`config.mk`:
```
export PLATFORM = ihp-sg13g2
export DESIGN_NAME = memory_access_controller
export DESIGN_NICKNAME = d
export VERILOG_FILES = /design/src/rtl/memacc_pkg.sv /design/src/rtl/memacc_timer.sv /design/src/rtl/memory_access_controller.sv
export SDC_FILE = /design/constraint.sdc
export NUM_CORES = 1
export LEC_CHECK = 0
export BUFFER_PORTS_ARGS = -buffer_cell sg13g2_buf_2
export CAP_MARGIN = 20
export CORE_ASPECT_RATIO = 1.25
export CORE_UTILIZATION = 39
export DETAILED_ROUTE_END_ITERATION = 7
export GPL_TIMING_DRIVEN = 0
export PLACE_DENSITY = 0.68
export SYNTH_ARGS = -nofsm -noshare
export SYNTH_HDL_FRONTEND = slang
export SYNTH_HIERARCHICAL = 1
export SYNTH_SLANG_ARGS = --single-unit
```
`constraint.sdc`:
```
create_clock -name MEMACC_CLOCK_50 -period 1.27 [get_ports MEMACC_CLOCK_50]
set_clock_uncertainty 0.15 [all_clocks]
set_input_delay 0.127 -clock MEMACC_CLOCK_50 [delete_from_list [all_inputs] [get_ports MEMACC_CLOCK_50]]
set_output_delay 0.127 -clock MEMACC_CLOCK_50 [all_outputs]
set_load 0.05 [all_outputs]
```
`src/rtl/memacc_pkg.sv`:
```
// Shared types and constants for the memory access controller.
// State encoding and address alignment helpers.
package memacc_pkg;

  typedef enum logic [1:0] {
    IDLE  = 2'd0,
    WAIT  = 2'd1,
    DONE  = 2'd2,
    FAULT = 2'd3
  } memacc_state_t;

  localparam logic [1:0] ALIGN_MASK = 2'b11;

  function automatic logic is_aligned(input logic [1:0] addr_lo);
    return (addr_lo & ALIGN_MASK) == 2'b00;
  endfunction

endpackage

```
`src/rtl/memacc_timer.sv`:
```
// Wait-cycle counter for the memory access controller.
// Loadable, clearable up-counter with a terminal-count flag.
module memacc_timer #(
  parameter int DATAWIDTH_TIMER = 4,
  parameter int TERMINAL        = 14
) (
  input  logic                       clk,
  input  logic                       rst_n,
  input  logic                       clear,
  input  logic                       load,
  input  logic [DATAWIDTH_TIMER-1:0] load_value,
  input  logic                       enable,
  output logic                       terminal
);

  localparam logic [DATAWIDTH_TIMER-1:0] TC =
    DATAWIDTH_TIMER'(TERMINAL);

  logic [DATAWIDTH_TIMER-1:0] count;

  // Count wait cycles; clear has priority over load and increment.
  always_ff @(posedge clk) begin
    if (!rst_n) begin
      count <= '0;
    end else if (clear) begin
      count <= '0;
    end else if (load) begin
      count <= load_value;
    end else if (enable) begin
      count <= count + 1'b1;
    end
  end

  assign terminal = (count == TC);

endmodule

```
`src/rtl/memory_access_controller.sv`:
```
// Sequences main-memory reads/writes for the microcoded control unit.
// Latches the access, waits for ready with a timeout, returns ACK.
module memory_access_controller
  import memacc_pkg::*;
#(
  parameter int DATAWIDTH_ADDRESS = 32,
  parameter int DATAWIDTH_DATA    = 32,
  parameter int TIMEOUT_CYCLES    = 15,
  parameter int DATAWIDTH_TIMER   = 4
) (
  input  logic                         MEMACC_CLOCK_50,
  input  logic                         MEMACC_ResetInLow_In,
  input  logic                         MEMACC_RD_In,
  input  logic                         MEMACC_WRMain_In,
  input  logic [DATAWIDTH_ADDRESS-1:0] MEMACC_Address_InBus,
  input  logic [DATAWIDTH_DATA-1:0]    MEMACC_WriteData_InBus,
  input  logic                         MEMACC_ClearError_In,
  input  logic                         MEMACC_MemReady_In,
  input  logic [DATAWIDTH_DATA-1:0]    MEMACC_MemReadData_InBus,
  output logic                         MEMACC_ACK_Out,
  output logic [DATAWIDTH_DATA-1:0]    MEMACC_ReadData_OutBus,
  output logic                         MEMACC_Busy_Out,
  output logic                         MEMACC_Error_Out,
  output logic                         MEMACC_MemEnable_Out,
  output logic                         MEMACC_MemWrite_Out,
  output logic [DATAWIDTH_ADDRESS-1:0] MEMACC_MemAddress_OutBus,
  output logic [DATAWIDTH_DATA-1:0]    MEMACC_MemWriteData_OutBus
);

  memacc_state_t state;

  logic req_any;
  logic req_ok;
  logic req_bad;
  logic timer_tc;
  logic in_wait;

  assign req_any = MEMACC_RD_In | MEMACC_WRMain_In;
  assign req_ok  = (MEMACC_RD_In ^ MEMACC_WRMain_In)
                 & is_aligned(MEMACC_Address_InBus[1:0]);
  assign req_bad = req_any & ~req_ok;
  assign in_wait = (state == WAIT);

  memacc_timer #(
    .DATAWIDTH_TIMER (DATAWIDTH_TIMER),
    .TERMINAL        (TIMEOUT_CYCLES - 1)
  ) u_timer (
    .clk        (MEMACC_CLOCK_50),
    .rst_n      (MEMACC_ResetInLow_In),
    .clear      (state == DONE || state == FAULT),
    .load       (state == IDLE && req_ok),
    .load_value ('0),
    .enable     (in_wait & ~MEMACC_MemReady_In),
    .terminal   (timer_tc)
  );

  assign MEMACC_Busy_Out = (state != IDLE);

  // Access FSM with registered strobe, ACK, error and data latches.
  always_ff @(posedge MEMACC_CLOCK_50) begin
    if (!MEMACC_ResetInLow_In) begin
      state                      <= IDLE;
      MEMACC_ACK_Out             <= 1'b0;
      MEMACC_ReadData_OutBus     <= '0;
      MEMACC_Error_Out           <= 1'b0;
      MEMACC_MemEnable_Out       <= 1'b0;
      MEMACC_MemWrite_Out        <= 1'b0;
      MEMACC_MemAddress_OutBus   <= '0;
      MEMACC_MemWriteData_OutBus <= '0;
    end else begin
      MEMACC_ACK_Out <= 1'b0;
      // Any fault taken below overrides this clear.
      if (MEMACC_ClearError_In) begin
        MEMACC_Error_Out <= 1'b0;
      end
      unique case (state)
        IDLE: begin
          if (req_bad) begin
            state                  <= FAULT;
            MEMACC_ACK_Out         <= 1'b1;
            MEMACC_Error_Out       <= 1'b1;
            MEMACC_ReadData_OutBus <= '0;
          end else if (req_ok) begin
            state                      <= WAIT;
            MEMACC_MemEnable_Out       <= 1'b1;
            MEMACC_MemWrite_Out        <= MEMACC_WRMain_In;
            MEMACC_MemAddress_OutBus   <= MEMACC_Address_InBus;
            MEMACC_MemWriteData_OutBus <= MEMACC_WriteData_InBus;
          end
        end
        WAIT: begin
          if (MEMACC_MemReady_In) begin
            state                <= DONE;
            MEMACC_ACK_Out       <= 1'b1;
            MEMACC_MemEnable_Out <= 1'b0;
            if (!MEMACC_MemWrite_Out) begin
              MEMACC_ReadData_OutBus <= MEMACC_MemReadData_InBus;
            end
          end else if (timer_tc) begin
            state                <= FAULT;
            MEMACC_ACK_Out       <= 1'b1;
            MEMACC_MemEnable_Out <= 1'b0;
            MEMACC_Error_Out     <= 1'b1;
            if (!MEMACC_MemWrite_Out) begin
              MEMACC_ReadData_OutBus <= '0;
            end
          end
        end
        DONE: begin
          state <= IDLE;
        end
        FAULT: begin
          state <= IDLE;
        end
        default: begin
          state <= IDLE;
        end
      endcase
    end
  end

endmodule

```
==> impl_metrics.toml, run 1 <==
[clocking]
cts_root_buf = "buf_8"
clock_sinks = 106
cts_max_level = 4
cts_buffers = 17
clockBufferDepth = 2
clkTransAtPathRegs_ns = 0.03
cts_tree = "done"
clkLatencyLatePin_ns = 0.29

[synth]
yosys.area.top_type = "dfrbpq_1"
yosysUniqueCellTypes = 22
postSynthCellCount = 412
ys_seq_area_share_pct = 57.7
syn_area_per_cell_sq_um = 21.9
ys_seq_elements = 106
synth_top_area_share_pct = 57.7
yosysWarnings = 4
ys_top_cells_by_area = "dfrbpq_1 (58%), mux2_1 (19%), and2_1 (13%)"
synth_area_sq_mm = 0.00900

[layout]
n_fill_cell = 1026
fin_area_sq_mm = 0.0148
fin_util_pct = 65.8
drive_gt1_share_pct = 29.8
syn_to_final_growth_pct = 64.6
mostFrequentLayoutCell = "buf_2"
nNetsFinal = 985
antenna_cells = 0
final-instance-count-excl-fill = 887
final_cell_mix = "buf_2 (207), and2_1 (128), tiehi (106)"
seq_area_sq_mm = 0.00520
multiInputGateArea_sq_mm = 0.00337

[timing]
worst_pin_slew_ns = 0.181
report.final.slew_viol_count = 0
setup_viol = 27
fin_ws_ns = -0.0690
fin_crit_ns = 1.34
period_share_pct = 105
maxSlewHeadroom_pct = 92.8
fmax_mhz = 747
finalHoldViolations = 0
drv_fanout = 1
grt_setup_unrepaired = "true"

[power_and_ir_drop]
powerDensity_mw_per_mm2 = 597
power.leakage_nw = 630
pwr-share-clk_pct = 32.4
p_seq_share_pct = 53.2
max-vdd-ir-drop_v = 0.00561
power.switching_w = 0.00154
combPwrFrac_pct = 14.5
intPower_w = 0.00731
swShare_pct = 17.3

[critical_path]
critPathRequiredTime_ns = 1.29
timing.rr.start = "u_timer/count[0]"
cp_max_fo = 8
rr_endpoint = "MEMACC_ReadData_OutBus[22]"
cp.arrival_ns = 1.36
worstSetupPathType = "register to register"
rrSetupSlack_ns = -0.07
reg2reg_depth = 9
cp-end-kind = "register"
startpoint_type = "register"
critPathLaunch = "u_timer/count[0]"

[hold_path]
min_path_cells = 5
hp-class = "input port to register"
min_to = "MEMACC_Error_Out"
worstHoldStart = "MEMACC_WRMain_In"

[route]
wl_per_cell_um = 26.7
num_vias = 4281
drtIter0Drc = 173
first_pass_iters = 4
drtAntennaViolNets = 0
post-route-drc-count = 0
wl_metal4_um = 573
routed_wl_mm = 23.7
via_per_inst = 4.83
wl_metal2_mm = 13.4
wl_metal3_mm = 9.73

[die]
start_util_pct = 40.0
core_sq_mm = 0.0225
fp.dieW_um = 171
core.rowCount = 44
io_pins = 203
die_height_um = 205
n_tap_cell = 0
die_area_sq_mm = 0.0350

[global_route]
grt_use_total_pct = 8.86
antenna_found_initial = 0
grt_pass1_vias = 4562
overflow = 0
grt_max_degree = 17
grt_first_pass_wirelength_mm = 34.4

[place]
placed_area_sq_mm = 0.0118
placedCellCount = 745
gp_congestion = 0.557
io_buffers = 202
hpwl_mm = 16.6

[job]
drv_cap = 0

[run_status]
violations = "max-fanout violations, negative setup slack"
outcome = "finished, violations left"
==> how the worst max path moves through the flow <==
| stage | end | slack [ns] | depth (start not counted) |
|---|---|---|---|
| after floorplan | MEMACC_ReadData_OutBus[0] | 0.04 | 8 |
| after global placement | u_timer/count[0] | -0.08 | 9 |
| after detailed placement | u_timer/count[0] | -0.57 | 12 |
| after CTS | MEMACC_ReadData_OutBus[13] | -0.07 | 8 |
| after global routing | MEMACC_ReadData_OutBus[22] | -0.11 | 8 |
| final | MEMACC_ReadData_OutBus[22] | -0.07 | 9 |
==> cells by family after synthesis <==
logic type | count (synthesis) | synth area share [%]
flops | 106 | 57.7
simple gates | 160 | 16.2
buf+inv | 33 | 4.84
other cells | 3 | 0.242
compound gates | 10 | 1.07
mux | 95 | 19.1
xor+xnor | 5 | 0.806
==> final cells by class <==
type	count	area share [%]
clock buffers	17	5.06
tie cells	110	5.39
flip-flops and latches	106	35.1
inverters	6	0.331
clock inverters	6	0.220
plain buffers	26	3.10
multi-input cells	270	22.7
repair buffers	346	28.1
==> per-stage QoR <==
stage | hold slack [ns] | power, W | setup slack, ns | setup TNS, ns
after floorplan | 0.0910 | 0.00535 | 0.0363 | 0
final | 0.0304 | 0.00885 | -0.0690 | -1.37
after CTS | 0.0173 | 0.00885 | -0.0683 | -1.43
after global placement | 0.119 | 0.00560 | -0.0800 | -2.32
after detailed placement | 0.124 | 0.00564 | -0.569 | -25.47
after global routing | 0.0308 | 0.00909 | -0.108 | -2.60
==> Yosys cell counts <==
cell / n
and2_1: 128
nor2b_1: 2
nand4_1: 2
nand3_1: 2
and3_1: 3
dfrbpq_1: 106
mux2_1: 95
a21oi_1: 7
buf_4: 6
a221oi_1: 1
nand2b_1: 8
nand2_1: 6
xor2_1: 5
tiehi: 2
nor2_1: 6
tielo: 1
and4_1: 3
buf_16: 3
buf_8: 3
inv_1: 6
buf_1: 15
o21ai_1: 2
==> power groups by stage <==
stage	Sequential (W)	Combinational [W]	Clock [W]
after CTS	0.00470	0.00121	0.00294
after detailed placement	0.00474	0.000897	0
after floorplan	0.00489	0.000469	0
after global routing	0.00471	0.00135	0.00304
after global placement	0.00474	0.000865	0
final	0.00470	0.00128	0.00287
==> flip-flops by register name, indices dropped and copies added, names as in the netlist <==
name and flops:
MEMACC_ACK_Out 1, MEMACC_Error_Out 1, MEMACC_MemAddress_OutBus 32, MEMACC_MemEnable_Out 1, MEMACC_MemWriteData_OutBus 32, MEMACC_MemWrite_Out 1
MEMACC_ReadData_OutBus 32, state 2, u_timer/count 4
==> worst max-delay path, stage by stage, from the launching register on <==
cell and delay, ns:
dfrbpq_2 0.19, inv_2 0.03, and4_1 0.16, nor2_2 0.06
nand2_2 0.04, nand4_1 0.15, buf_8 0.15, buf_16 0.08
buf_16 0.07, mux2_1 0.14
==> routing by layer <==
layer   share of wire (%)  vias to the layer above  GRT usage, %
Metal1                  -                     2286             -
Metal2                 56                     1929          23.2
Metal3                 41                       66          12.9
Metal4                2.4                        0         0.396
Metal5                  0                        -             0
==> repair_timing <==
| action | CTS | global route |
|---|---|---|
| hold buffers | 99 | 0 |
| cloned | 0 | 0 |
| pin swaps | 5 | 2 |
| endpoints found under the hold margin | 102 | 0 |
| gates resized for setup | 50 | 19 |
| setup buffers | 13 | 9 |
| endpoints found under the setup margin | 92 | 79 |
(Power assumes the default switching activity.)
==> inputs of run 2 (changes only) <==
- CORE_ASPECT_RATIO: 1.25 -> 0.7
==> run 2 against run 1 <==
Against the previous run:
- the run still ends with max-fanout violations, negative setup slack unresolved
- worst hold slack improved by 0.023 ns
- count of clock-buffer cells in the layout unchanged
- non-clock buffer count increased by 5
- first-iteration DRC count increased by 20%
- register-to-register slack improved by 0.02 ns
- wire length decreased by 6.9%
- critical path type unchanged
- largest cell class unchanged
- highest routed layer is now Metal5
==> impl_metrics.toml, run 2 (synthesized netlist as in run 1, its figures left out) <==
[timing]
report.final.slew_viol_count = 0
holdWs_ns = 0.0531
worst_pin_slew_ns = 0.170
grt_setup_unrepaired = "true"
maxSlewHeadroom_pct = 93.2
drv_fanout = 1
period_share_pct = 104
fin_crit_ns = 1.32
setup-tns-final_ns = -1.16
setup_viol = 30
finalHoldViolations = 0
fmax_mhz = 758
fin_ws_ns = -0.0493

[route]
post-route-drc-count = 0
drtIter0Drc = 207
drtAntennaViolNets = 0
via_per_inst = 4.77
num_vias = 4254
first_pass_iters = 4
routed_wl_mm = 22.0
wl_per_cell_um = 24.7

[critical_path]
critPathRequiredTime_ns = 1.30
startpoint_type = "register"
cp_slowest_cell = "dfrbpq_2"
cp_max_fo = 8
worstPathCellList = "inv_1, and4_2, nor2_2, nand2_2, nand4_1, buf_8, buf_16, buf_16, mux2_1"
critical_path.top_delay_family = "simple AND/OR/NAND/NOR gates"
crit_top_cell = "buf_16"
critPathMaxStageDelay_ns = 0.18
worstSetupPathType = "register to register"
path_buf_inv = 4
cp-end-kind = "register"
cp.arrival_ns = 1.35

[power_and_ir_drop]
max-vdd-ir-drop_v = 0.0152
pwr-share-clk_pct = 32.1
combPwrFrac_pct = 14.7
p_seq_share_pct = 53.2
power.leakage_nw = 626
power.switching_w = 0.00150
powerDensity_mw_per_mm2 = 594
swShare_pct = 17.0
intPower_w = 0.00733

[die]
fp.dieW_um = 217
start_util_pct = 39.9
io_pins = 203
core_sq_mm = 0.0226
n_tap_cell = 0
die_area_sq_mm = 0.0351
core.rowCount = 33
die_height_um = 162

[layout]
seq_area_sq_mm = 0.00520
n_fill_cell = 1040
final_cell_mix = "buf_2 (211), and2_1 (128), tiehi (106)"
syn_to_final_growth_pct = 65.4
drive_gt1_share_pct = 30.4
multiInputGateArea_sq_mm = 0.00338
mostFrequentLayoutCell = "buf_2"
top_regs = "MEMACC_MemAddress_OutBus (32), MEMACC_MemWriteData_OutBus (32), MEMACC_ReadData_OutBus (32)"
antenna_cells = 0
nNetsFinal = 990

[global_route]
overflow = 0
grt_first_pass_wirelength_mm = 33.7
antenna_found_initial = 0
grt_use_total_pct = 8.43
grt_max_degree = 17
grt_pass1_vias = 4741

[clocking]
cts_root_buf = "buf_8"
clock_sinks = 106
cts_buffers = 17
clkLatencyLatePin_ns = 0.29
cts_tree = "done"
cts_max_level = 4
clockBufferDepth = 2
clkTransAtPathRegs_ns = 0.03

[place]
io_buffers = 202
gp_congestion = 0.571
hpwl_mm = 16.3

[job]
drv_cap = 0

[run_status]
violations = "max-fanout violations, negative setup slack"
outcome = "finished, violations left"

[hold_path]
hp-class = "input port to register"
run 2: final cells by class:
class | instances | share of cell area [%]
sequential | 106 | 34.9
multi-input combinational | 270 | 22.7
timing repair buffer | 352 | 28.3
clock inverter | 6 | 0.219
clock buffer | 17 | 5.03
inverter | 6 | 0.268
tie | 110 | 5.36
buffer | 25 | 3.13
run 2: metrics by stage:
step                      setup slack [ns]  cell area, sq um  utilization, %  total power (W)  cells
after floorplan                     0.0363              9780               -          0.00535    519
after global placement             -0.0895             11600            51.4          0.00560    721
after detailed placement            -0.525             11800            52.2          0.00564    744
after CTS                          -0.0555             14700            65.2          0.00884    889
after global routing                -0.115             14900            66.0          0.00911    892
final                              -0.0493             14900            66.0          0.00884    892
run 2: path summary, 6_finish.rpt:
kind	startpoint	end	slack, ns	cells past startpoint
setup / recovery	u_timer/count[0]	MEMACC_ReadData_OutBus[8]	-0.05	9
setup reg to reg	u_timer/count[0]	MEMACC_ReadData_OutBus[8]	-0.05	9
hold reg to reg	MEMACC_MemAddress_OutBus[0]	MEMACC_MemAddress_OutBus[0]	0.13	1
hold / removal	MEMACC_ResetInLow_In	MEMACC_ReadData_OutBus[17]	0.05	4
run 2: worst min-delay path, stage by stage:
cell	delay, ns
buf_2	0.07
buf_1	0.08
and2_1	0.08
mux2_1	0.10
run 2: repair_timing:
item / 4_1_cts / 5_1_grt
pin swaps: 6 / 9
endpoints found under the setup margin: 84 / 97
endpoints found under the hold margin: 101 / 0
setup buffers: 22 / 9
hold buffers: 100 / 0
gates resized for setup: 50 / 26
run 2: metal layers:
| layer | wire (um) | part of all wire [%] | up-vias | GRT usage (%) |
|---|---|---|---|---|
| Metal2 | 12900 | 58 | 1918 | 22.3 |
| Metal3 | 9020 | 41 | 46 | 12.6 |
| Metal5 | 6 | 0.027 | - | 0 |
| Metal4 | 145 | 0.66 | 2 | 0 |
| Metal1 | - | - | 2288 | - |
run 2: power groups by stage:
stage	registers (W)	clock network (W)	logic, W
floorplan	0.00489	0	0.000469
global placement	0.00474	0	0.000859
detailed placement	0.00474	0	0.000891
CTS	0.00470	0.00291	0.00123
global route	0.00471	0.00302	0.00138
finish	0.00470	0.00283	0.00130
==> inputs of run 3 (changes only) <==
- ABC_AREA: default -> 1
==> run 3 against run 2 <==
Against the previous run:
- the run still ends with max-fanout violations, negative setup slack unresolved
- combinational power rose by 65%
- first-iteration DRC count rose by 44%
- cell count rose by 24%
- register-to-register slack got worse by 0.08 ns
- worst hold slack improved by 0.014 ns
- clock power rose by 6%
- sequential power rose by 6.2%
- die area rose by 0.80%
- critical endpoint is now u_timer/count[1]
- largest cell class is now buffers
==> impl_metrics.toml, run 3 <==
[run_status]
outcome = "finished, violations left"
violations = "max-fanout violations, negative setup slack"

[critical_path]
timing.rr.start = "state[0]"
worstSetupPathType = "register to register"
rrSetupSlack_ns = -0.13
cp-end-kind = "register"
critPathRequiredTime_ns = 1.30
path_buf_inv = 7
cp_max_fo = 6
critPathMaxStageDelay_ns = 0.19
reg2reg_depth = 15
crit_top_cell = "nor2_2"
rr_endpoint = "u_timer/count[1]"
cp_slowest_cell = "dfrbpq_2"
startpoint_type = "register"
worstPathCellList = "inv_4, nand2_2, nor2_2, buf_1, nand2_2, buf_8, buf_16, buf_16, buf_16, inv_8, nor2_2, nand2_1, nand2_1, nor2_2, nor2_2"
critical_path.top_delay_family = "simple AND/OR/NAND/NOR gates"
cp.arrival_ns = 1.42
critPathLaunch = "state[0]"

[global_route]
overflow = 0
grt_max_degree = 17
grt_first_pass_wirelength_mm = 40.3
grt_pass1_vias = 5631
grt_use_total_pct = 10.0
antenna_found_initial = 0

[synth]
yosys.area.top_type = "dfrbpq_1"
yosysMostFrequentCell = "dfrbpq_1"
ys_top_cells_by_count = "dfrbpq_1 (106), nand2_1 (98), inv_1 (91)"
ys_seq_elements = 106
ys_top_cells_by_area = "dfrbpq_1 (57%), a21oi_1 (8.5%), nand2_1 (7.8%)"
syn_area_per_cell_sq_um = 15.5
postSynthCellCount = 585
ys_seq_area_share_pct = 57.1
synth_top_flop_cell = "dfrbpq_1"
synth_area_sq_mm = 0.00909
yosysWarnings = 4
synth_top_area_share_pct = 57.1
yosysUniqueCellTypes = 22

[clocking]
cts_tree = "done"
cts_max_level = 4
clkLatencyLatePin_ns = 0.29
cts_buffers = 17
cts_root_buf = "buf_8"
clock_sinks = 106
clkTransAtPathRegs_ns = 0.03
clockBufferDepth = 2

[layout]
mostFrequentLayoutCell = "buf_2"
final-instance-count-excl-fill = 1110
drive_gt1_share_pct = 32.5
fin_util_pct = 71.1
final_cell_mix = "buf_2 (226), tiehi (106), dfrbpq_1 (101)"
top_regs = "MEMACC_MemAddress_OutBus (32), MEMACC_MemWriteData_OutBus (32), MEMACC_ReadData_OutBus (32)"
antenna_cells = 0
nNetsFinal = 1199
syn_to_final_growth_pct = 77.5

[timing]
grt_setup_unrepaired = "true"
fin_ws_ns = -0.127
fin_crit_ns = 1.40
maxSlewHeadroom_pct = 92.2
finalHoldViolations = 0
drv_fanout = 1
fmax_mhz = 716
setup_viol = 90
setup-tns-final_ns = -5.52
period_share_pct = 110
report.final.slew_viol_count = 0
worst_pin_slew_ns = 0.196

[route]
routed.top_layer = "Metal4"
wl_metal3_mm = 11.2
wl_per_cell_um = 24.9
drtIter0Drc = 299
drtAntennaViolNets = 0
num_vias = 5543
via_per_inst = 4.99
wl_metal4_um = 820
post-route-drc-count = 0
wl_metal2_mm = 15.6
routed_wl_mm = 27.6
first_pass_iters = 4

[place]
io_buffers = 202
hpwl_mm = 18.7
gp_congestion = 0.540
placedCellCount = 932

[die]
n_tap_cell = 0
core.rowCount = 33
io_pins = 203
fp.dieW_um = 217
start_util_pct = 40.1
die_area_sq_mm = 0.0354
die_height_um = 163
core_sq_mm = 0.0227

[power_and_ir_drop]
power.leakage_nw = 570
max-vdd-ir-drop_v = 0.0108
powerDensity_mw_per_mm2 = 628

[hold_path]
min_path_cells = 5
hp-class = "input port to register"
worstHoldStart = "MEMACC_RD_In"
min_to = "state[1]"

[job]
drv_cap = 0
run 3: cell count changes after synthesis, sizes merged, moves of 34 or more:
cell / delta
o21ai: +61
mux2: -95
inv: +87
and2: -128
nand2: +97
nand3: +34
a21oi: +80
run 3: cell type report:
cell class              instances  area, sq um
plain buffers                  40          717
multi-input cells             343         3130
repair buffers                386         4900
fillers                      1020         6560
flip-flops and latches        106         5200
inverters                      93          535
clock inverters                 6         32.7
tie cells                     110          798
clock buffers                  26          815
run 3: how the worst max path moves through the flow:
stage / to / cells past startpoint
finish: u_timer/count[1] / 15
global route: u_timer/count[1] / 15
CTS: MEMACC_ReadData_OutBus[8] / 13
detailed placement: u_timer/count[1] / 14
global placement: MEMACC_ReadData_OutBus[0] / 12
floorplan: u_timer/count[1] / 12
run 3: per-layer routing:
metal   global-route usage (%)  up-vias
Metal1                       -     2873
Metal2                    26.7     2525
Metal3                    14.9      145
Metal4                  0.0897        0
Metal5                       0        -
run 3: power breakdown:
group,internal [W],switching [W],total (W)
sequential,0.00490,0.0000951,0.00499
combinational,0.000982,0.00116,0.00214
clock,0.00198,0.00102,0.00300
total,0.00786,0.00227,0.0101
run 3: logic make-up (layout without fill, tap and decap cells):
kind of cell | count (synthesis) | after routing | share of synthesized area (%)
buffers and inverters | 133 | 551 | 10.4
AOI/OAI and AO/OA | 153 | 153 | 15.4
and+or+nand+nor | 190 | 190 | 16.8
DFF | 106 | 106 | 57.1
other | 3 | 110 | 0.239
run 3: stage by stage:
stage | instance area [sq um] | power, W | setup WS [ns] | hold WS [ns]
floorplan | 9920 | 0.00603 | 0.00451 | 0.118
global placement | 11700 | 0.00649 | -0.207 | 0.124
detailed placement | 12000 | 0.00656 | -0.614 | 0.128
CTS | 15200 | 0.00997 | -0.0828 | 0.0304
global route | 16100 | 0.0105 | -0.209 | 0.0614
finish | 16100 | 0.0101 | -0.127 | 0.0669
run 3: repair_timing:
item                                   4_1_cts  5_1_grt
endpoints found under the hold margin      101        0
hold buffers                                98        0
gates cloned                                 0        0
setup buffers                               37       17
setup endpoints to repair                  100      103
pin swaps                                   18       29
resized for setup                           74      112
run 3: worst min-delay path, delay by kind of cell:
family,cells,cell delay [ns]
simple gates,3,0.21
compound gates,1,0.07
buf+inv,1,0.06
